This design was run with modified .lib files in place of the original ASAP7 PDK's. Gate delays, capacitances and power were changed (see the excerpt below), so these are not the results of the original ASAP7. The PDK's .lef, .gds and wire RC files are unchanged.

==> src/rtl/muldiv_iter.sv <==
// Iterative MULT/MULTU/DIV/DIVU unit: shift-add multiplier retiring MUL_STEP bits per cycle,
// radix-2 restoring divider. Define MULDIV_ACC_EN to enable MADD/MADDU/MSUB/MSUBU accumulation.
module muldiv_iter #(
    parameter int WIDTH    = 32,
    parameter int MUL_STEP = 4
) (
    input  logic               clk,
    input  logic               reset,
    input  logic               flush,
    input  logic               in_valid,
    output logic               in_ready,
    input  logic [2:0]         op,
    input  logic [WIDTH-1:0]   a,
    input  logic [WIDTH-1:0]   b,
    input  logic [2*WIDTH-1:0] hilo_in,
    output logic               out_valid,
    input  logic               out_ready,
    output logic [WIDTH-1:0]   hi,
    output logic [WIDTH-1:0]   lo
);
    localparam int MUL_CYC = WIDTH / MUL_STEP;
    localparam int CW      = $clog2(WIDTH);

    typedef enum logic [2:0] {S_IDLE, S_MUL, S_DIV, S_FIX, S_DONE} state_t;

    typedef struct packed {
        logic               is_div;
        logic               neg_a;    // operand sign, already qualified by signed op
        logic               neg_b;
        logic               b_zero;
`ifdef MULDIV_ACC_EN
        logic               acc;
        logic               acc_sub;
        logic [2*WIDTH-1:0] hilo;
`endif
    } req_t;

    state_t           state;
    req_t             req;
    logic [CW-1:0]    cnt;
    logic [WIDTH-1:0] opnd;   // multiplicand magnitude (mul) or divisor magnitude (div)
    logic [WIDTH-1:0] p_hi;   // product upper half / partial remainder
    logic [WIDTH-1:0] p_lo;   // multiplier shifting out, product lower half / quotient

    // Operand decode at accept
    logic             sgn_op, is_div_op;
    logic [WIDTH-1:0] a_mag, b_mag;

    assign sgn_op    = !op[0];
    assign is_div_op = (op[2:1] == 2'b01);
    assign a_mag     = (sgn_op && a[WIDTH-1]) ? -a : a;
    assign b_mag     = (sgn_op && b[WIDTH-1]) ? -b : b;

    assign in_ready  = (state == S_IDLE) && !reset;

    // Multiply step: add opnd * chunk into the upper half, then shift the whole product right
    logic [WIDTH+MUL_STEP-1:0] mul_part, mul_sum;
    assign mul_part = {{MUL_STEP{1'b0}}, opnd} * {{WIDTH{1'b0}}, p_lo[MUL_STEP-1:0]};
    assign mul_sum  = {{MUL_STEP{1'b0}}, p_hi} + mul_part;

    // Restoring divide step
    logic [WIDTH:0] div_sh, div_diff;
    assign div_sh   = {p_hi, p_lo[WIDTH-1]};
    assign div_diff = div_sh - {1'b0, opnd};

    // Sign correction / accumulate, evaluated while in FIX
    logic [2*WIDTH-1:0] prod, res_mul;
    logic [WIDTH-1:0]   quo, rem, fix_hi, fix_lo;

    always_comb begin
        prod = {p_hi, p_lo};
        if (req.neg_a ^ req.neg_b)
            prod = -prod;
        res_mul = prod;
`ifdef MULDIV_ACC_EN
        if (req.acc)
            res_mul = req.acc_sub ? (req.hilo - prod) : (req.hilo + prod);
`endif
        quo = p_lo;
        rem = p_hi;
        if (req.neg_a ^ req.neg_b)
            quo = -quo;
        if (req.neg_a)
            rem = -rem;
        // Divide by zero leaves the dividend in rem, so only the quotient needs forcing
        if (req.b_zero)
            quo = '1;
        fix_hi = req.is_div ? rem : res_mul[2*WIDTH-1:WIDTH];
        fix_lo = req.is_div ? quo : res_mul[WIDTH-1:0];
    end

`ifndef MULDIV_ACC_EN
    logic unused_hilo;
    assign unused_hilo = ^hilo_in;
`endif

    always_ff @(posedge clk) begin
        if (reset) begin
            state     <= S_IDLE;
            out_valid <= 1'b0;
            hi        <= '0;
            lo        <= '0;
            cnt       <= '0;
            opnd      <= '0;
            p_hi      <= '0;
            p_lo      <= '0;
            req       <= '0;
        end else if (flush) begin
            state     <= S_IDLE;
            out_valid <= 1'b0;
            cnt       <= '0;
        end else begin
            case (state)
                S_IDLE: if (in_valid) begin
                    req.is_div  <= is_div_op;
                    req.neg_a   <= sgn_op && a[WIDTH-1];
                    req.neg_b   <= sgn_op && b[WIDTH-1];
                    req.b_zero  <= (b == '0);
`ifdef MULDIV_ACC_EN
                    req.acc     <= op[2];
                    req.acc_sub <= op[1];
                    req.hilo    <= hilo_in;
`endif
                    opnd  <= is_div_op ? b_mag : a_mag;
                    p_lo  <= is_div_op ? a_mag : b_mag;
                    p_hi  <= '0;
                    cnt   <= '0;
                    state <= is_div_op ? S_DIV : S_MUL;
                end
                S_MUL: begin
                    p_hi <= mul_sum[WIDTH+MUL_STEP-1:MUL_STEP];
                    p_lo <= {mul_sum[MUL_STEP-1:0], p_lo[WIDTH-1:MUL_STEP]};
                    cnt  <= cnt + 1'b1;
                    if (cnt == CW'(MUL_CYC-1)) begin
                        cnt   <= '0;
                        state <= S_FIX;
                    end
                end
                S_DIV: begin
                    if (!div_diff[WIDTH]) begin
                        p_hi <= div_diff[WIDTH-1:0];
                        p_lo <= {p_lo[WIDTH-2:0], 1'b1};
                    end else begin
                        p_hi <= div_sh[WIDTH-1:0];
                        p_lo <= {p_lo[WIDTH-2:0], 1'b0};
                    end
                    cnt <= cnt + 1'b1;
                    if (cnt == CW'(WIDTH-1)) begin
                        cnt   <= '0;
                        state <= S_FIX;
                    end
                end
                S_FIX: begin
                    hi        <= fix_hi;
                    lo        <= fix_lo;
                    out_valid <= 1'b1;
                    state     <= S_DONE;
                end
                S_DONE: if (out_ready) begin
                    out_valid <= 1'b0;
                    state     <= S_IDLE;
                end
                default: state <= S_IDLE;
            endcase
        end
    end
endmodule

==> config.mk <==
export PLATFORM = asap7
export DESIGN_NAME = muldiv_iter
export DESIGN_NICKNAME = d
export VERILOG_FILES = /design/src/rtl/muldiv_iter.sv
export SDC_FILE = /design/constraint.sdc
export NUM_CORES = 1
export LEC_CHECK = 0
export BUFFER_PORTS_ARGS = -buffer_cell BUFx4_ASAP7_75t_R
export CORE_MARGIN = 1
export CORE_UTILIZATION = 40
export CORNER = WC
export DETAILED_ROUTE_END_ITERATION = 16
export PLACE_DENSITY = 0.7
export SKIP_CTS_REPAIR_TIMING = 1
export SLEW_MARGIN = 20
export SYNTH_ARGS = -nofsm -noshare
export SYNTH_HDL_FRONTEND = slang
export SYNTH_SLANG_ARGS = --single-unit
export WC_NLDM_LIB_FILES = /design/modified/asap7sc7p5t_AO_RVT_SS_nldm_211120.lib /design/modified/asap7sc7p5t_INVBUF_RVT_SS_nldm_220122.lib /design/modified/asap7sc7p5t_OA_RVT_SS_nldm_211120.lib /design/modified/asap7sc7p5t_SIMPLE_RVT_SS_nldm_211120.lib /design/modified/asap7sc7p5t_SEQ_RVT_SS_nldm_220123.lib
==> constraint.sdc <==
# times in ps, capacitances in fF
create_clock -name clk -period 770 [get_ports clk]
set_input_delay 77 -clock clk [delete_from_list [all_inputs] [get_ports clk]]
set_output_delay 77 -clock clk [all_outputs]
set_load 1 [all_outputs]
==> asap7_excerpts/config.mk <==
# Some lines of asap7/config.mk
# The design's config.mk overrides what is set with ?=.
export DONT_USE_CELLS          = *x1p*_ASAP7* *xp*_ASAP7*
export DONT_USE_CELLS          += SDF* ICG*
export IO_PLACER_H             ?= M4
export IO_PLACER_V             ?= M5
export PLACE_DENSITY ?= 0.60
export MIN_ROUTING_LAYER       ?= M2
export MIN_CLK_ROUTING_LAYER   ?= M4
export MAX_ROUTING_LAYER       ?= M7
==> asap7_excerpts/tech.lef <==
# Some lines of asap7/lef/asap7_tech_1x_201209.lef
LAYER M2
  TYPE ROUTING ;
  DIRECTION HORIZONTAL ;
  WIDTH 0.018 ;
  PITCH 0.045 0.036 ;
END M2
LAYER M3
  TYPE ROUTING ;
  DIRECTION VERTICAL ;
  PITCH 0.036 ;
  WIDTH 0.018 ;
END M3
LAYER M4
  TYPE ROUTING ;
  DIRECTION HORIZONTAL ;
  PITCH 0.048 ;
  WIDTH 0.024 ;
END M4
LAYER M5
  TYPE ROUTING ;
  DIRECTION VERTICAL ;
  PITCH 0.048 ;
  WIDTH 0.024 ;
END M5
LAYER M6
  TYPE ROUTING ;
  DIRECTION HORIZONTAL ;
  PITCH 0.064 ;
  WIDTH 0.032 ;
END M6
LAYER M7
  TYPE ROUTING ;
  DIRECTION VERTICAL ;
  PITCH 0.064 ;
  WIDTH 0.032 ;
  TYPE ROUTING ;
  DIRECTION VERTICAL ;
END M7
# Some lines of asap7/lef/asap7sc7p5t_28_R_1x_220121a.lef
SITE asap7sc7p5t
  CLASS CORE ;
  SIZE 0.054 BY 0.270 ;
END asap7sc7p5t
==> asap7_excerpts/setRC.tcl <==
# Some lines of asap7/setRC.tcl
# kohm/um and fF/um, for estimates until the routed wires are extracted.
set_layer_rc -layer M2 -resistance 4.62311E-02 -capacitance 1.84542E-01
set_layer_rc -layer M3 -resistance 3.63251E-02 -capacitance 1.53955E-01
set_layer_rc -layer M4 -resistance 2.03083E-02 -capacitance 1.89434E-01
set_layer_rc -layer M5 -resistance 1.93005E-02 -capacitance 1.71593E-01
set_layer_rc -layer M6 -resistance 1.18619E-02 -capacitance 1.76146E-01
set_layer_rc -layer M7 -resistance 1.25311E-02 -capacitance 1.47030E-01
set_wire_rc -signal -resistance 3.23151E-02 -capacitance 1.73323E-01
set_wire_rc -clock -resistance 5.13971E-02 -capacitance 1.44549E-01
==> asap7_excerpts/modified/cells.lib <==
/* modified .lib (not the original values) */
/* Excerpt of the modified library that the flow read. Cells: for some kinds of gate, the type with
   the most total area after synthesis of run 1. Some cells of the worst setup path after synthesis
   of run 1 are included. Some of that path's arcs have their delay table, with only the index
   points near the path's slews and loads. Where several tables fit an arc's edges, the slowest sets
   its delay; tables that set no delay on this path are left out. Further tables are examples, with
   their first few index points only. Units and nominal conditions, the same in each file, are given
   once. Other cells, attributes and tables are omitted. */
/* /design/modified/asap7sc7p5t_AO_RVT_SS_nldm_211120.lib (modified) */
library (asap7sc7p5t_AO_RVT_SS_nldm_211120) {
  delay_model : table_lookup;
  capacitive_load_unit (1,ff);
  leakage_power_unit : "1pW";
  time_unit : "1ps";
  voltage_unit : "1V";
  nom_voltage : 0.63;
  lu_table_template (delay_template_7x7_x1) {
    variable_1 : input_net_transition;
    variable_2 : total_output_net_capacitance;
  }
  cell (AO21x1_ASAP7_75t_R) {
    area : 0.08748;
    leakage_power () {
      value : 2856.07;
    }
    pin (Y) {
      direction : output;
      function : "(A1 * A2) + (B)";
      timing () {
        related_pin : "A2";
        timing_sense : positive_unate;
        timing_type : combinational;
        cell_rise (delay_template_7x7_x1) {
          index_1 ("10, 20");
          index_2 ("0.72, 1.44");
          values ( \
            "19.7209, 23.6871", \
            "22.2106, 26.1685" \
          );
        }
      }
    }
    pin (A1) {
      direction : input;
      capacitance : 0.483636;
      rise_capacitance : 0.483636;
      fall_capacitance : 0.476636;
    }
    pin (A2) {
      direction : input;
      capacitance : 0.496557;
      rise_capacitance : 0.496333;
      fall_capacitance : 0.496557;
    }
    pin (B) {
      direction : input;
      capacitance : 0.497393;
      rise_capacitance : 0.493821;
      fall_capacitance : 0.497393;
    }
  }
}
/* /design/modified/asap7sc7p5t_INVBUF_RVT_SS_nldm_220122.lib (modified) */
library (asap7sc7p5t_INVBUF_RVT_SS_nldm_211120) {
  lu_table_template (delay_template_7x7_x1) {
    variable_1 : input_net_transition;
    variable_2 : total_output_net_capacitance;
  }
  cell (BUFx2_ASAP7_75t_R) {
    area : 0.0729;
    leakage_power () {
      value : 3149.45;
    }
    pin (Y) {
      direction : output;
      function : "A";
      timing () {
        related_pin : "A";
        timing_sense : positive_unate;
        timing_type : combinational;
        cell_rise (delay_template_7x7_x1) {
          index_1 ("5, 10, 20, 40, 80");
          index_2 ("1.44, 2.88, 5.76, 11.52");
          values ( \
            "26.8478, 32.6753, 43.3019, 63.8521", \
            "28.9346, 34.7882, 45.3055, 65.9455", \
            "32.8867, 38.6874, 49.3239, 69.883", \
            "40.3722, 46.1955, 56.8418, 77.3087", \
            "51.5829, 57.5702, 68.356, 88.9671" \
          );
        }
      }
    }
    pin (A) {
      direction : input;
      capacitance : 0.471045;
      rise_capacitance : 0.471045;
      fall_capacitance : 0.470929;
    }
  }
  cell (INVx1_ASAP7_75t_R) {
    area : 0.04374;
    leakage_power () {
      value : 1202.17;
    }
    pin (Y) {
      direction : output;
      function : "!A";
      timing () {
        related_pin : "A";
        timing_sense : negative_unate;
        timing_type : combinational;
        cell_rise (delay_template_7x7_x1) {
          index_1 ("20, 40");
          index_2 ("0.72, 1.44, 2.88");
          values ( \
            "10.0386, 13.219, 19.3483", \
            "13.3107, 17.7053, 24.3578" \
          );
        }
      }
    }
    pin (A) {
      direction : input;
      capacitance : 0.428287;
      rise_capacitance : 0.428287;
      fall_capacitance : 0.427803;
    }
  }
}
/* /design/modified/asap7sc7p5t_OA_RVT_SS_nldm_211120.lib (modified) */
library (asap7sc7p5t_OA_RVT_SS_nldm_211120) {
  lu_table_template (delay_template_7x7_x1) {
    variable_1 : input_net_transition;
    variable_2 : total_output_net_capacitance;
  }
  cell (OA21x2_ASAP7_75t_R) {
    area : 0.10206;
    leakage_power () {
      value : 2246.11;
    }
    pin (Y) {
      direction : output;
      function : "(A1 * B) + (A2 * B)";
      timing () {
        related_pin : "A1";
        timing_sense : positive_unate;
        timing_type : combinational;
        cell_rise (delay_template_7x7_x1) {
          index_1 ("10, 20");
          index_2 ("1.44, 2.88");
          values ( \
            "21.5753, 25.5262", \
            "23.9229, 27.855" \
          );
        }
      }
    }
    pin (A1) {
      direction : input;
      capacitance : 0.364234;
      rise_capacitance : 0.360915;
      fall_capacitance : 0.364234;
    }
    pin (A2) {
      direction : input;
      capacitance : 0.385476;
      rise_capacitance : 0.385476;
      fall_capacitance : 0.384923;
    }
    pin (B) {
      direction : input;
      capacitance : 0.377442;
      rise_capacitance : 0.377442;
      fall_capacitance : 0.373138;
    }
  }
}
/* /design/modified/asap7sc7p5t_SIMPLE_RVT_SS_nldm_211120.lib (modified) */
library (asap7sc7p5t_SIMPLE_RVT_SS_nldm_211120) {
  lu_table_template (delay_template_7x7_x1) {
    variable_1 : input_net_transition;
    variable_2 : total_output_net_capacitance;
  }
  power_lut_template (power_template_7x7_x1) {
    variable_1 : input_transition_time;
    variable_2 : total_output_net_capacitance;
  }
  cell (AND2x2_ASAP7_75t_R) {
    area : 0.08748;
    leakage_power () {
      value : 2800.49;
    }
    pin (Y) {
      direction : output;
      function : "(A * B)";
      timing () {
        related_pin : "A";
        timing_sense : positive_unate;
        timing_type : combinational;
        cell_rise (delay_template_7x7_x1) {
          index_1 ("5, 10, 20");
          index_2 ("1.44, 2.88, 5.76");
          values ( \
            "20.6821, 24.8291, 32.1331", \
            "21.7243, 25.8692, 33.1784", \
            "23.6389, 27.771, 35.0779" \
          );
        }
      }
    }
    pin (A) {
      direction : input;
      capacitance : 0.402746;
      rise_capacitance : 0.402746;
      fall_capacitance : 0.393439;
    }
    pin (B) {
      direction : input;
      capacitance : 0.441349;
      rise_capacitance : 0.440899;
      fall_capacitance : 0.441349;
    }
  }
  cell (FAx1_ASAP7_75t_R) {
    area : 0.20412;
    leakage_power () {
      value : 3391.4;
    }
    pin (CON) {
      direction : output;
      function : "(!A * !B) + (!A * !CI) + (!B * !CI)";
      internal_power () {
        related_pin : "CI";
        when : "(!A * B)";
        rise_power (power_template_7x7_x1) {
          index_1 ("5, 10");
          index_2 ("0.72, 1.44, 2.88");
          values ( \
            "0.123023, 0.123461, 0.124038", \
            "0.122273, 0.12303, 0.123751" \
          );
        }
      }
    }
    pin (SN) {
      direction : output;
      function : "(A * B * !CI) + (A * !B * CI) + (!A * B * CI) + (!A * !B * !CI)";
      timing () {
        related_pin : "A";
        timing_sense : positive_unate;
        timing_type : combinational;
        when : "(B * !CI)";
        cell_fall (delay_template_7x7_x1) {
          index_1 ("20, 40, 80");
          index_2 ("0.72, 1.44");
          values ( \
            "42.8768, 58.0999", \
            "46.4113, 61.7173", \
            "52.6594, 68.3899" \
          );
        }
      }
    }
    pin (A) {
      direction : input;
      capacitance : 1.10974;
      rise_capacitance : 1.10974;
      fall_capacitance : 1.10756;
    }
    pin (B) {
      direction : input;
      capacitance : 1.21425;
      rise_capacitance : 1.21358;
      fall_capacitance : 1.21425;
    }
    pin (CI) {
      direction : input;
      capacitance : 0.921426;
      rise_capacitance : 0.91839;
      fall_capacitance : 0.921426;
    }
  }
  cell (NAND2x1_ASAP7_75t_R) {
    area : 0.08748;
    leakage_power () {
      value : 856.716;
    }
    pin (Y) {
      direction : output;
      function : "(!A) + (!B)";
      timing () {
        related_pin : "B";
        timing_sense : negative_unate;
        timing_type : combinational;
        cell_fall (delay_template_7x7_x1) {
          index_1 ("20, 40");
          index_2 ("0.72, 1.44, 2.88");
          values ( \
            "8.73747, 11.0856, 15.1505", \
            "11.2782, 14.5027, 19.5788" \
          );
        }
      }
    }
    pin (A) {
      direction : input;
      capacitance : 0.675176;
      rise_capacitance : 0.675176;
      fall_capacitance : 0.651467;
    }
    pin (B) {
      direction : input;
      capacitance : 0.674844;
      rise_capacitance : 0.674777;
      fall_capacitance : 0.674844;
    }
  }
  cell (NOR2x1_ASAP7_75t_R) {
    area : 0.08748;
    leakage_power () {
      value : 2164.05;
    }
    pin (Y) {
      direction : output;
      function : "(!A * !B)";
      timing () {
        related_pin : "B";
        timing_sense : negative_unate;
        timing_type : combinational;
        cell_fall (delay_template_7x7_x1) {
          index_1 ("20, 40, 80");
          index_2 ("0.72, 1.44");
          values ( \
            "17.469, 21.7875", \
            "23.2754, 29.1559", \
            "31.5201, 39.7994" \
          );
        }
      }
    }
    pin (A) {
      direction : input;
      capacitance : 0.930803;
      rise_capacitance : 0.903961;
      fall_capacitance : 0.930803;
    }
    pin (B) {
      direction : input;
      capacitance : 0.946097;
      rise_capacitance : 0.946097;
      fall_capacitance : 0.944392;
    }
  }
  cell (OR2x2_ASAP7_75t_R) {
    area : 0.08748;
    leakage_power () {
      value : 2549.81;
    }
    pin (Y) {
      direction : output;
      function : "(A) + (B)";
      timing () {
        related_pin : "B";
        timing_sense : positive_unate;
        timing_type : combinational;
        cell_fall (delay_template_7x7_x1) {
          index_1 ("5, 10");
          index_2 ("1.44, 2.88, 5.76");
          values ( \
            "36.8111, 42.3286, 51.4572", \
            "38.13, 43.6653, 52.7916" \
          );
        }
      }
    }
    pin (A) {
      direction : input;
      capacitance : 0.312202;
      rise_capacitance : 0.306664;
      fall_capacitance : 0.312202;
    }
    pin (B) {
      direction : input;
      capacitance : 0.321302;
      rise_capacitance : 0.321302;
      fall_capacitance : 0.320638;
    }
  }
  cell (XNOR2x2_ASAP7_75t_R) {
    area : 0.16038;
    leakage_power () {
      value : 3771.95;
    }
    pin (Y) {
      direction : output;
      function : "(A * B) + (!A * !B)";
      internal_power () {
        related_pin : "B";
        when : "!A";
        rise_power (power_template_7x7_x1) {
          index_1 ("5, 10");
          index_2 ("1.44, 2.88, 5.76");
          values ( \
            "0.421292, 0.427302, 0.433121", \
            "0.417437, 0.423321, 0.429162" \
          );
        }
      }
    }
    pin (A) {
      direction : input;
      capacitance : 0.875125;
      rise_capacitance : 0.874336;
      fall_capacitance : 0.875125;
    }
    pin (B) {
      direction : input;
      capacitance : 0.833027;
      rise_capacitance : 0.833027;
      fall_capacitance : 0.750439;
    }
  }
  cell (XOR2x2_ASAP7_75t_R) {
    area : 0.16038;
    pin (Y) {
      direction : output;
      function : "(A * !B) + (!A * B)";
      timing () {
        related_pin : "B";
        timing_sense : negative_unate;
        timing_type : combinational;
        when : "A";
        cell_rise (delay_template_7x7_x1) {
          index_1 ("80, 160");
          index_2 ("1.44, 2.88");
          values ( \
            "76.8218, 83.3686", \
            "92.231, 98.8521" \
          );
        }
      }
    }
    pin (A) {
      direction : input;
      capacitance : 0.821837;
      rise_capacitance : 0.760002;
      fall_capacitance : 0.821837;
    }
    pin (B) {
      direction : input;
      capacitance : 0.874121;
      rise_capacitance : 0.874121;
      fall_capacitance : 0.866357;
    }
  }
}
/* /design/modified/asap7sc7p5t_SEQ_RVT_SS_nldm_220123.lib (modified) */
library (asap7sc7p5t_SEQ_RVT_SS_nldm_220123) {
  lu_table_template (delay_template_7x7) {
    variable_1 : input_net_transition;
    variable_2 : total_output_net_capacitance;
  }
  power_lut_template (passive_power_template_7x1) {
    variable_1 : input_transition_time;
  }
  cell (DFFHQNx1_ASAP7_75t_R) {
    area : 0.2916;
    leakage_power () {
      value : 4344.57;
    }
    pin (QN) {
      direction : output;
      function : "IQN";
      timing () {
        related_pin : "CLK";
        timing_sense : non_unate;
        timing_type : rising_edge;
        cell_rise (delay_template_7x7) {
          index_1 ("5, 10");
          index_2 ("0.72, 1.44, 2.88");
          values ( \
            "45.4697, 50.5129, 58.7709", \
            "46.6623, 51.7021, 59.964" \
          );
        }
      }
    }
    pin (CLK) {
      direction : input;
      capacitance : 0.312647;
      rise_capacitance : 0.312597;
      fall_capacitance : 0.312647;
      internal_power () {
        when : "(!D * !QN)";
        fall_power (passive_power_template_7x1) {
          index_1 ("5, 10, 20");
          values ( \
            "0.460328, 0.458183, 0.454004" \
          );
        }
      }
    }
    pin (D) {
      direction : input;
      capacitance : 0.367308;
      rise_capacitance : 0.367308;
      fall_capacitance : 0.36306;
    }
    ff (IQN,IQNN) {
      clocked_on : "CLK";
      next_state : "!D";
    }
  }
}
Results with the modified .lib:
# Yosys cells after proc, flatten, opt, wreduce, memory -nomap -nowiden
# Index checks and enable logic that the tools add are counted.
# Widths: inputs -> output; s select.
[totals]
ff_bits = 173
output_inout_bits = 66
elab_cells = 78
in_bits = 136
[op_classes]
muxes = 28
n_mul = 1
bitwise_logic = 2
n_reduce_logical = 16
eq_ne = 11
n_addsub = 8
[ops]
columns = ["operator", "count"]
rows = [
  ["$mux 32", 12],
  ["$pmux 32 s3", 2],
  ["$neg 32->32", 4],
  ["$mux 64", 1],
  ["$neg 64->64", 1],
  ["$add 32x36->36", 1],
  ["$mul 32x4->36", 1],
  ["$sub 33x32->33", 1],
  ["$logic_not 32->1", 1],
  ["$mux 5", 3],
  ["$pmux 3 s5", 1],
  ["$pmux 5 s3", 1],
  ["$mux 3", 4],
  ["$ne 2x2->1 const B", 4],
  ["$eq 3x2->1 const B", 2],
  ["$reduce_and 2->1", 3],
  ["$reduce_and 3->1", 2],
  ["$add 5x1->5 const B", 1],
  ["$eq 5x3->1 const B", 1],
  ["$eq 5x5->1 const B", 1],
  ["$reduce_and 4->1", 1],
  ["$eq 3x1->1 const B", 1],
  ["$eq 3x3->1 const B", 1],
  ["$logic_and 1x1->1", 3],
  ["other kinds (11)", 13],
]

# Depth between registers and ports, before layout
# Gate-level depths: netlist of run 1.
[depth]
ltp_word = 6
ltp_mapped = 23
mapped_depth_nobuf = 19

# Least setup slack after synthesis of run 1
# OpenSTA, ideal clock, no wires.
[synth_timing]
kind = "reg2reg"
from = "register p_lo[2]"
to = "register p_hi[21]"
t_required_ps = 751.8
slack_ps = -93.9
setup_time_ps = 18.2
stages_incl_launch_ff = 22
path_buffers = 4
synth_period_minus_slack_ps = 863.9
arrival_time_ps = 845.7
path_cell_list = "DFFHQNx1 -> BUFx2 -> BUFx2 -> BUFx2 -> NOR2x1 -> FAx1 -> INVx1 -> FAx1 -> INVx1 -> FAx1 -> XOR2x2 -> NAND2x1 -> OR2x2 -> OA22x2 -> OA211x2 -> OR3x1 -> OA21x2 -> OA31x2 -> XNOR2x2 -> AO21x1 -> OA21x2 -> BUFx2"
[synth_between]
elab_chain_len = 3
[synth_lines]
columns = ["element", "line_no", "rtl"]
rows = [
  ["start, declared", "43", "logic [WIDTH-1:0] p_lo;"],
  ["start signal, assigned", "125", "p_lo <= is_div_op ? a_mag : b_mag;"],
  ["start signal, assigned", "132", "p_lo <= {mul_sum[MUL_STEP-1:0], p_lo[WIDTH-1:MUL_STEP]};"],
  ["start signal, assigned", "142", "p_lo <= {p_lo[WIDTH-2:0], 1'b1};"],
  ["$mul 32x4->36", "58", "assign mul_part = {{MUL_STEP{1'b0}}, opnd} * {{WIDTH{1'b0}}, p_lo[MUL_STEP-1:0]};"],
  ["$add 32x36->36", "59", "assign mul_sum = {{MUL_STEP{1'b0}}, p_hi} + mul_part;"],
  ["$pmux 32 s3", "113", "case (state)"],
  ["end signal, assigned", "131", "p_hi <= mul_sum[WIDTH+MUL_STEP-1:MUL_STEP];"],
  ["end signal, assigned", "141", "p_hi <= div_diff[WIDTH-1:0];"],
  ["end signal, assigned", "144", "p_hi <= div_sh[WIDTH-1:0];"],
  ["end, declared", "42", "logic [WIDTH-1:0] p_hi;"],
]
# No other way between the ends.
# A chain may end at the register's enable or synchronous reset.

# Final worst setup path of run 1
[layout_timing]
from = "register p_lo[2]"
to = "register p_hi[29]"
# Same word-level chain as after synthesis.

# The excerpt's cells in the synthesized netlist of run 1
[synth_cells_by_type]
columns = ["cell", "count", "total_area_um2"]
rows = [
  ["DFFHQNx1", 173, 50.447],
  ["XNOR2x2", 199, 31.916],
  ["FAx1", 93, 18.983],
  ["OA21x2", 173, 17.656],
  ["BUFx2", 240, 17.496],
  ["AO21x1", 191, 16.709],
  ["NOR2x1", 164, 14.347],
  ["INVx1", 308, 13.472],
  ["NAND2x1", 130, 11.372],
  ["AND2x2", 124, 10.848],
  ["XOR2x2", 44, 7.057],
  ["OR2x2", 78, 6.823],
  ["types not in the excerpt (32)", 592, 70.655],
  ["all cells", 2509, 287.780],
]

# Slew, load and delay along the worst setup path after synthesis of run 1
# OpenSTA, ideal clock, no wires.
[synth_launch]
kind = "reg2reg"
launch_clk_at_ps = 0.0
[synth_path_arcs]
columns = ["cell", "pins", "edge_in_out", "in_slew_ps", "load_cap_fF", "cell_delay_ps", "out_arrival_ps"]
rows = [
  ["DFFHQNx1", "CLK to QN", "rise to rise", 0.0, 0.47, 42.5, 42.5],
  ["BUFx2", "A to Y", "rise to rise", 16.0, 3.89, 40.8, 83.4],
  ["BUFx2", "A to Y", "rise to rise", 36.7, 5.78, 55.7, 139.1],
  ["BUFx2", "A to Y", "rise to rise", 51.3, 8.99, 71.6, 210.6],
  ["NOR2x1", "B to Y", "rise to fall", 76.1, 1.11, 35.1, 245.7],
  ["FAx1", "A to SN", "fall to fall", 34.5, 0.43, 39.2, 284.9],
  ["INVx1", "A to Y", "fall to rise", 23.1, 1.21, 12.8, 297.8],
  ["FAx1", "B to SN", "rise to fall", 15.9, 0.43, 35.1, 332.9],
  ["INVx1", "A to Y", "fall to rise", 22.4, 0.92, 11.4, 344.2],
  ["FAx1", "CI to SN", "rise to fall", 13.3, 3.71, 103.3, 447.5],
  ["XOR2x2", "B to Y", "fall to rise", 81.3, 1.55, 77.6, 525.1],
  ["NAND2x1", "B to Y", "rise to fall", 25.7, 0.68, 9.3, 534.4],
  ["OR2x2", "B to Y", "fall to fall", 9.8, 1.01, 36.4, 570.8],
  ["OA22x2", "B1 to Y", "fall to fall", 16.4, 0.51, 26.4, 597.2],
  ["OA211x2", "B to Y", "fall to fall", 9.6, 1.58, 37.3, 634.5],
  ["OR3x1", "B to Y", "fall to fall", 17.1, 1.06, 50.5, 685.0],
  ["OA21x2", "A2 to Y", "fall to fall", 23.6, 1.46, 28.2, 713.2],
  ["OA31x2", "A2 to Y", "fall to fall", 12.2, 0.88, 24.5, 737.7],
  ["XNOR2x2", "A to Y", "fall to rise", 12.1, 0.50, 46.1, 783.8],
  ["AO21x1", "A2 to Y", "rise to rise", 14.9, 0.36, 19.0, 802.8],
  ["OA21x2", "A1 to Y", "rise to rise", 10.1, 0.47, 18.9, 821.7],
  ["BUFx2", "A to Y", "rise to rise", 8.6, 0.37, 24.0, 845.7],
]
[synth_capture]
arrival_time_ps = 845.7
t_required_ps = 751.8
slack_ps = -93.9

Results with the modified .lib:
==> results.md, run 1 <==
* CTS tree: done
* RSZ-0062 raised after global routing: true
* Vias in the first global route at between 15,000 and 20,000
* I/O pin count at 202
* Clock-pin transition on the worst setup and hold timing paths at ~21 ps
* Routed wire per std cell at between 2 and 3 µm
* Skew-Pair Late Insertion Delay at 132 ps
* Final Hold Viols at 0
* Most common cell in the netlist: INVx1
* Layout cell share with drive strength beyond 1 at around 43%
* Async S/R FF share, synth at 0%
* Fill cells at about 3,400
* Main synth FF type: DFFHQNx1
* Placed cell area at around 300 µm²
* FP Rows at 99
* Vias per cell at roughly 8.1
* Overflow after GRT at 0
* Flop2flop setup slack at approximately 3.6 ps
* Pleak at around 5600 nW
* Clock period minus worst slack at between 700 and 800 ps
* CTS buffer count at 17
* Flops & latches, synth at 173
* Drt pass-1 iters at 6
* GP Congestion at ~0.62
* CP Launch Type: flop
* Maxcap violations at 0
* Setup TNS Final at 0 ps
* Dpl hpwl at a little under 6000 µm
* WP data arrival at approximately 870 ps
* Final setup viols at 0
* Synth Area per Inst at roughly 0.11 µm²
* Area leader, netlist: DFFHQNx1
* Final Cell Area at ~310 µm²
* Via count at 22,532
* CP required at a little under 900 ps
* Final wirelength at about 7500 µm
* Synthesis-to-layout area growth at 8.542%
* Min-delay worst type: input pin to flop
* Yosys warning count at 1
* Pre-CTS setup slack at -3.759 ps
* Maximum VDD drop at between 2 and 2.5 mV
* Syn Nets at ~2,700
* Top cell type's share of synthesized area at between 10% and 20%
* Routed Antenna Nets at 0
* DRC viols at 0
* Fin worst setup slack at about 3.6 ps
* Largest cells by area after synthesis: DFFHQNx1 18%, XNOR2x2 11%, FAx1 6.6%
* Iter 0 DRT Violations at about 690
* Crit Path Max Fanout at 16
* Clk_skew at 13.11 ps
* First-pass GRT wire length at roughly 11,000 µm
* Diode count at 0
* Die Width at between 20 and 30 µm
* Core area at 715.9 µm²
* P per Cell Area at approximately 2900 nW/µm²
* Relative slew slack at 27.17%
* Clk buf depth at 2
* Root buf cell: BUFx8
* Reg2Reg Depth at 18
* Sequential area share after synthesis at roughly 18%
* Die height at 28.82 µm
* Clock H-tree levels at 4
* Die footprint at slightly above 800 µm²
* Max Slew Vio Count at 0
* Hold path depth at 4
* CP endpoint kind: flop
* F_max at 1305 MHz
* Worst slew pin tran at 233.1 ps
* Yosys cell types at 44
* Post-synthesis cell area at 287.8 µm²
* Commonest cells post-synth: 308 x INVx1, 240 x BUFx2, 199 x XNOR2x2, 191 x AO21x1
* Final cycle utilization of the critical path at between 90% and 100%
* Final hold slack at about 14 ps
* Gr usage total at between 10% and 20%
* Status: complete, no violations
* Gate Count Post-Synth at 2,509
* Largest net degree at the start of global routing at 82
* Fin nets at around 2,800
* Port bufs at roughly 140
* # clock sinks at 173
* Starting Density at roughly 40%
* Kind of critical path: flop to flop
metrics by stage:
step / cells / power [W] / utilization (%)
final: 2792 / 0.0008952 / 43.63
after global routing: 2792 / 0.0009192 / 43.63
after CTS: 2751 / 0.0008781 / 42.85
after detailed placement: 2720 / 0.0006511 / 41.65
after global placement: 2720 / 0.0006461 / 41.65
after floorplan: 2509 / 0.0005898 / -
cells in the final DEF (no fill, tap or decap), types with 34 or more instances in the layout:
cell type  count
OR2x2         78
AND3x1        96
DFFHQNx1     169
AO21x1       191
XNOR2x2      199
OAI21x1       34
MAJx2         50
AOI21x1       39
INVx1        307
FAx1          93
NOR2x1       159
BUFx3         88
OR3x1         76
AO221x1       41
XOR2x2        44
NAND2x1      130
AND2x2       124
BUFx4        137
OA211x2       81
OA21x2       173
routing by layer:
layer	wire length [µm]	share of wire [%]	GRT usage (%)	vias up
M7	0	0	0	-
M6	1	0.013	0	2
M5	223	3.0	2.292	6
M4	1047	14	3.439	190
M3	3546	47	20.60	1810
M2	2660	36	25.19	12337
M1	-	-	-	8187
registers in the layout (all words and copies together), names as in the netlist:
register   flops
lo            32
opnd          32
hi            32
out_valid      1
cnt            5
p_lo          32
p_hi          32
req            4
state          3
final timing paths:
kind	from	endpoint
hold reg to reg	out_valid$_SDFFE_PP0P_	out_valid$_SDFFE_PP0P_
hold / removal	out_ready	out_valid$_SDFFE_PP0P_
setup reg to reg	p_lo[2]$_SDFFE_PP0P_	p_hi[29]$_SDFFE_PP0P_
setup / recovery	p_lo[2]$_SDFFE_PP0P_	p_hi[29]$_SDFFE_PP0P_
where the power goes:
group / switching [W] / total, W / internal (W)
clock: 0.0000808 / 0.000232 / 0.000151
sequential: 0.0000263 / 0.000257 / 0.000230
combinational: 0.000183 / 0.000406 / 0.000218
total: 0.000290 / 0.000895 / 0.000599
critical path, stage by stage (launching register included):
cell and delay, ps:
DFFHQNx2 71, BUFx12f 42, BUFx12f 46, BUFx6f 37
NOR2x1 22, FAx1 45, INVx1 14, FAx1 37
INVx1 14, FAx1 70, XOR2x2 78, NAND2x1 14
OR2x2 40, OR3x1 44, OA21x2 28, OA21x2 26
XNOR2x2 43, OA211x2 35, AOI221x1 16
final cells by class:
class                      instances  area (µm²)  area share (%)
timing repair buffer             251       26.65           8.532
inverter                         308       13.50           4.322
clock buffer                      21       6.386           2.044
clock inverter                    10       2.202          0.7048
multi-input combinational       1781       205.9           65.91
tap                              248       7.232           2.315
sequential                       173       50.51           16.17
cell families (layout without fill, tap and decap cells):
| logic type | Yosys count | in the layout | share of synthesized area (%) |
|---|---|---|---|
| DFF | 173 | 173 | 17.53 |
| AOI/OAI and AO/OA | 651 | 651 | 25.59 |
| and+or+nand+nor | 740 | 740 | 23.19 |
| adders and majority gates | 143 | 143 | 8.876 |
| xor gates and xnor gates | 247 | 247 | 13.79 |
| buffers and inverters | 555 | 590 | 11.03 |
No activity file was read; power rests on OpenSTA's default activity.
==> run 2, diff against run 1 <==
Settings changed: PLACE_DENSITY 0.7 to 0.68.
Clock period 770 ps to 732 ps, I/O delays scaled along.
Results with the modified .lib:
==> run 2 against run 1 <==
The run now ends with negative setup slack unresolved. Total power up 8.9%. Die area unchanged. Global-route usage up 0.19 points. Critical path depth up 2. Clock power up 16%. Worst hold slack worse by 3.5 ps. Worst setup slack worse by 31 ps. Largest power group unchanged.
==> results.md, run 2 (same netlist as run 1, synthesis figures left out) <==
* Setup TNS Final at -67.86 ps
* Register share of total power at 27.6%
* Setup crit start: p_lo[2]$_SDFFE_PP0P_
* Levels on crit path at 20
* Clock period minus worst slack at 759.2 ps
* Worst setup path end: p_hi[21]$_SDFFE_PP0P_
* CTS tree: done
* Worst hold path startpoint: out_ready
* WP data arrival at around 870 ps
* Final setup viols at 6
* Critical R2R Capture: p_hi[21]$_SDFFE_PP0P_
* Clk buf depth at 2
* Pleak at approximately 5700 nW
* Routed Antenna Nets at 0
* Die footprint at 830.7 µm²
* Drt pass-1 iters at 4
* Switching Fraction at a little under a third
* Synthesis-to-layout area growth at 10.17%
* Internal at 0.0006593 W
* Relative slew slack at 22.37%
* Clock H-tree levels at 4
* Maximum VDD drop at approximately 2.1 mV
* Iter 0 DRT Violations at between 500 and 600
* Most frequent CP cell: FAx1
* Vias in the first global route at just over 20,000
* Max Slew Vio Count at 0
* Fill cells at approximately 3,500
* Net Sw Power at ~0.00031 W
* Combinational Power Share at 44.9%
* Crit-path cells: BUFx12f, BUFx3, NOR2x1, FAx1, INVx1, FAx1, INVx1, FAx1, BUFx3, XOR2x2, NAND2x1, OR2x2, OA22x2, OA211x2, OR3x1, OA21x2, OA31x2, XNOR2x2, AO21x1, OA21x2
* # clock sinks at ~170
* CP required at 846 ps
* Fin nets at approximately 2,800
* Vias per cell at ~8
* Hold path depth at 4
* DRC viols at 0
* CP Launch Type: flop
* Kind of critical path: flop to flop
* Final wirelength at 7533 µm
* Commonest non-fill, non-tap cell in the layout: INVx1
* Die Width at between 20 and 30 µm
* Final cycle utilization of the critical path at 103.7%
* Core area at approximately 720 µm²
* Via count at 22,565
* Reg2Reg Depth at 20
* Final Hold Viols at 0
* Clock-pin transition on the worst setup and hold timing paths at approximately 23 ps
* Root buf cell: BUFx8
* CTS buffer count at 17
* Skew-Pair Late Insertion Delay at ~130 ps
* F_max at approximately 1300 MHz
* Routed wire per std cell at about 2.7 µm
* Status: complete, but fails checks
* RSZ-0062 raised after global routing: true
* Worst slew pin tran at ~250 ps
* GP Congestion at 0.6385
* Layout cell share with drive strength beyond 1 at around 44%
* Slowest CP cell: DFFHQNx2
* Flop2flop setup slack at -27 ps
* Worst path buffer plus inverter count at 5
* Largest delay contributor family on the critical path: compound AO/OA/AOI/OAI gates
* RR Startpoint: p_lo[2]$_SDFFE_PP0P_
* First-pass GRT wire length at ~11,000 µm
* Die height at 28.82 µm
* FP Rows at 99
* Commonest non-fill, non-tap cells in the layout: 306 x INVx1, 199 x XNOR2x2, 191 x AO21x1
* Fin worst setup slack at -27.18 ps
* Crit Path Max Fanout at 5
* Failing checks: negative setup slack
* Port bufs at ~140
* CP peak stage delay at roughly 74 ps
* Largest net degree at the start of global routing at 71
* Clock share of power at between 20% and 30%
* Starting Density at about two fifths
* CP endpoint kind: flop
* Dpl hpwl at roughly 6000 µm
* Overflow after GRT at 0
* I/O pin count at between 200 and 250
* Gr usage total at between 10% and 20%
* Min-delay worst type: input pin to flop
* P per Cell Area at around 3100 nW/µm²
* Pre-CTS setup slack at -35.74 ps
* Diode count at 0
* Maxcap violations at 0
* Clk_skew at about 15 ps
run 2: power by group through the flow:
| stage | clock network [W] | registers [W] | logic [W] |
|---|---|---|---|
| after floorplan | 0 | 0.000257 | 0.000363 |
| after global placement | 0 | 0.000275 | 0.000417 |
| after detailed placement | 0 | 0.000275 | 0.000421 |
| after CTS | 0.000269 | 0.000269 | 0.000422 |
| after global routing | 0.000277 | 0.000270 | 0.000454 |
| final | 0.000268 | 0.000269 | 0.000438 |
run 2: final cells by class:
cell class,count,area [µm²],area share [%]
repair buffers,294,30.33,9.565
clock inverters,9,2.216,0.6990
clock buffers,23,7.261,2.290
well taps,248,7.232,2.281
multi-input cells,1781,206.0,64.98
inverters,308,13.50,4.258
flip-flops and latches,173,50.51,15.93
run 2: worst min-delay path by stage:
| stage | slack (ps) | endpoint |
|---|---|---|
| finish | 11 | out_valid$_SDFFE_PP0P_ |
| global route | 8 | out_valid$_SDFFE_PP0P_ |
| CTS | -14 | cnt[2]$_SDFFE_PP0P_ |
| detailed placement | 63 | cnt[1]$_SDFFE_PP0P_ |
| global placement | 60 | out_valid$_SDFFE_PP0P_ |
| floorplan | 59 | out_valid$_SDFFE_PP0P_ |
run 2: through the flow:
stage	total power [W]	hold slack [ps]	util (%)	cells	cell area (µm²)
after floorplan	0.0006202	58.71	-	2509	288.8
after global placement	0.0006920	60.03	42.25	2769	302.5
after detailed placement	0.0006960	62.72	42.25	2769	302.5
after CTS	0.0009596	-14.21	43.57	2801	311.9
after global routing	0.001001	8.273	44.28	2836	317.0
final	0.0009753	10.70	44.28	2836	317.0
run 2: routing by layer:
metal,vias to the layer above,global-route usage (%),wire length [µm]
M7,-,0,0
M4,133,3.300,975
M6,0,0,1
M2,12474,26.02,2784
M3,1678,21.14,3613
M5,4,1.869,157
M1,8276,-,-
run 2: tightest hold or removal path, delay by kind of cell:
| kind | cells | cell delay, ps |
|---|---|---|
| compound gates | 1 | 8 |
| simple gates | 2 | 41 |
| buf+inv | 1 | 30 |
==> run 3, diff against run 2 <==
Settings changed: PLACE_DENSITY 0.68 to 0.7, SKIP_LAST_GASP from default to 1.
Clock period 732 ps to 685 ps, I/O delays scaled along.
Results with the modified .lib:
==> run 3 against run 2 <==
The flow still finishes with violations (negative setup slack). Combinational power grew 9.1%. Non-clock buffer count grew 54. Clock power grew 6%. Register-to-register slack lost 43 ps. Flip-flop and latch count is the same. Cell count grew 1.9%. Sequential share of layout area shrank 0.15 points.
==> results.md, run 3 (same netlist as run 1, synthesis figures left out) <==
* Root buf cell: BUFx8
* Worst Hold End: out_valid$_SDFFE_PP0P_
* CTS tree: done
* Setup crit start: p_lo[2]$_SDFFE_PP0P_
* Final cycle utilization of the critical path at 110.2%
* F_max at about 1300 MHz
* Hold path depth at 4
* Switching Fraction at 31.86%
* Commonest non-fill, non-tap cell in the layout: INVx1
* Clk buf depth at 2
* Storage cell area at around 51 µm²
* Layout cell share with drive strength beyond 1 at between 40% and 50%
* DRC viols at 0
* Net Sw Power at roughly 0.00033 W
* Clk_skew at 10.19 ps
* Failing checks: negative setup slack
* Fill cells at 3,495
* First-pass GRT wire length at ~11,000 µm
* Final wirelength at roughly 7600 µm
* Grt M3 use at around a fifth
* Final Hold Viols at 0
* Port bufs at around 140
* Crit Path Max Fanout at 8
* M4 Track Usage GR at approximately 3.5%
* Combinational Power Share at between 40% and 50%
* # clock sinks at 173
* Kind of critical path: flop to flop
* Final Non-Filler Cells at just under 3,000
* Status: complete, but fails checks
* Maxcap violations at 0
* Largest net degree at the start of global routing at 57
* Final Cell Area at roughly 320 µm²
* Critical R2R Capture: p_hi[21]$_SDFFE_PP0P_
* Vias per cell at between 7 and 8
* RSZ-0062 raised after global routing: true
* Relative slew slack at between 20% and 30%
* Commonest non-fill, non-tap cells in the layout: 307 x INVx1, 199 x XNOR2x2, 191 x AO21x1
* GP Congestion at ~0.65
* Diode count at 0
* Pre-CTS setup slack at -75.68 ps
* Worst hold path startpoint: out_ready
* P per Cell Area at approximately 3300 nW/µm²
* Pleak at about 5900 nW
* Synthesis-to-layout area growth at 11.23%
* Maximum VDD drop at 2.642 mV
* Die Width at 28.82 µm
* Iter 0 DRT Violations at 474
* Multi-input logic area at between 200 and 250 µm²
* Starting Density at about two fifths
* Max Slew Vio Count at 0
* Routed Antenna Nets at 0
* Flop2flop setup slack at -70 ps
* Clock H-tree levels at 4
* Vias in the first global route at 20,609
* CP required at about 800 ps
* I/O pin count at approximately 200
* Dpl hpwl at about 6100 µm
* WP data arrival at 867 ps
* Worst slew pin tran at approximately 230 ps
* GR Layer Usage M2 at a little over a quarter
* CP Launch Type: flop
* Skew-Pair Late Insertion Delay at around 130 ps
* Register share of total power at between 20% and 30%
* Gr usage total at approximately 11%
* Fin worst setup slack at -69.81 ps
* CTS buffer count at 17
* Die footprint at 830.7 µm²
* Reg2Reg Depth at 18
* Clock-pin transition on the worst setup and hold timing paths at about 21 ps
* Min-delay worst type: input pin to flop
* Core area at ~700 µm²
* Overflow after GRT at 0
* Via count at 22,933
* Internal at slightly above 0.0007 W
* Routed wire per std cell at ~2.6 µm
* Drt pass-1 iters at 4
* Clock share of power at around 27%
* CP endpoint kind: flop
* Die height at ~29 µm
* Final setup viols at 15
* Placed insts at around 2,800
* Placed cell area at approximately 310 µm²
* FP Rows at 99
* GRT busiest layer: M2
* Fin nets at approximately 2,900
* Clock period minus worst slack at approximately 750 ps
* RR Startpoint: p_lo[2]$_SDFFE_PP0P_
## run 3: changes by cell type in the layout (fill, tap and decap cells not counted), sizes merged
cell     before  now
BUF         317  371
CKINVDC       6    2
INV         311  315
## run 3: stage by stage
step                setup TNS [ps]  hold WS, ps  total power (W)  utilization, %
floorplan                   -733.3        58.71        0.0006626               -
detailed placement          -660.2        61.24        0.0007585           43.23
global route                -860.5        3.666         0.001074           44.71
finish                      -534.2        7.271         0.001047           44.71
CTS                         -636.4       -17.77         0.001036           44.42
global placement            -537.8        60.00        0.0007531           43.18
## run 3: power by group through the flow
stage / sequential (W) / combinational (W) / clock [W]
2_1_floorplan: 0.000275 / 0.000387 / 0
3_3_place_gp: 0.000291 / 0.000462 / 0
3_5_place_dp: 0.000292 / 0.000467 / 0
4_1_cts: 0.000284 / 0.000468 / 0.000284
5_1_grt: 0.000286 / 0.000495 / 0.000293
6_report: 0.000285 / 0.000478 / 0.000284
## run 3: critical path, cell delays in order (launching register included)
cell	delay (ps)
DFFHQNx2	82
BUFx3	43
NOR2x1	26
XNOR2x2	67
XNOR2x2	46
FAx1	24
INVx1	13
FAx1	60
OR2x2	52
BUFx3	33
OA21x2	19
AO211x2	33
OA211x2	40
OR3x1	58
OA21x2	31
OA31x2	25
XNOR2x2	46
AO21x1	20
OA21x2	20
## run 3: final cells by class
type,count,share of cell area (%)
multi-input cells,1781,64.32
flip-flops and latches,173,15.78
repair buffers,348,10.79
inverters,308,4.213
clock buffers,23,2.259
well taps,248,2.259
clock inverters,9,0.3872
## run 3: metal layers
layer | vias up | share of wire [%] | routed length [µm]
M1 | 8383 | - | -
M2 | 12602 | 35 | 2707
M3 | 1795 | 47 | 3621
M4 | 151 | 15 | 1128
M5 | 2 | 2.1 | 162
M6 | 0 | 0.092 | 7
M7 | - | 0 | 0
## run 3: worst max path at each step
stage	to	depth (start not counted)
final	p_hi[21]$_SDFFE_PP0P_	18
after global routing	p_hi[28]$_SDFFE_PP0P_	19
after CTS	p_hi[28]$_SDFFE_PP0P_	19
after detailed placement	p_hi[28]$_SDFFE_PP0P_	19
after global placement	p_hi[28]$_SDFFE_PP0P_	19
after floorplan	p_hi[21]$_SDFFE_PP0P_	21
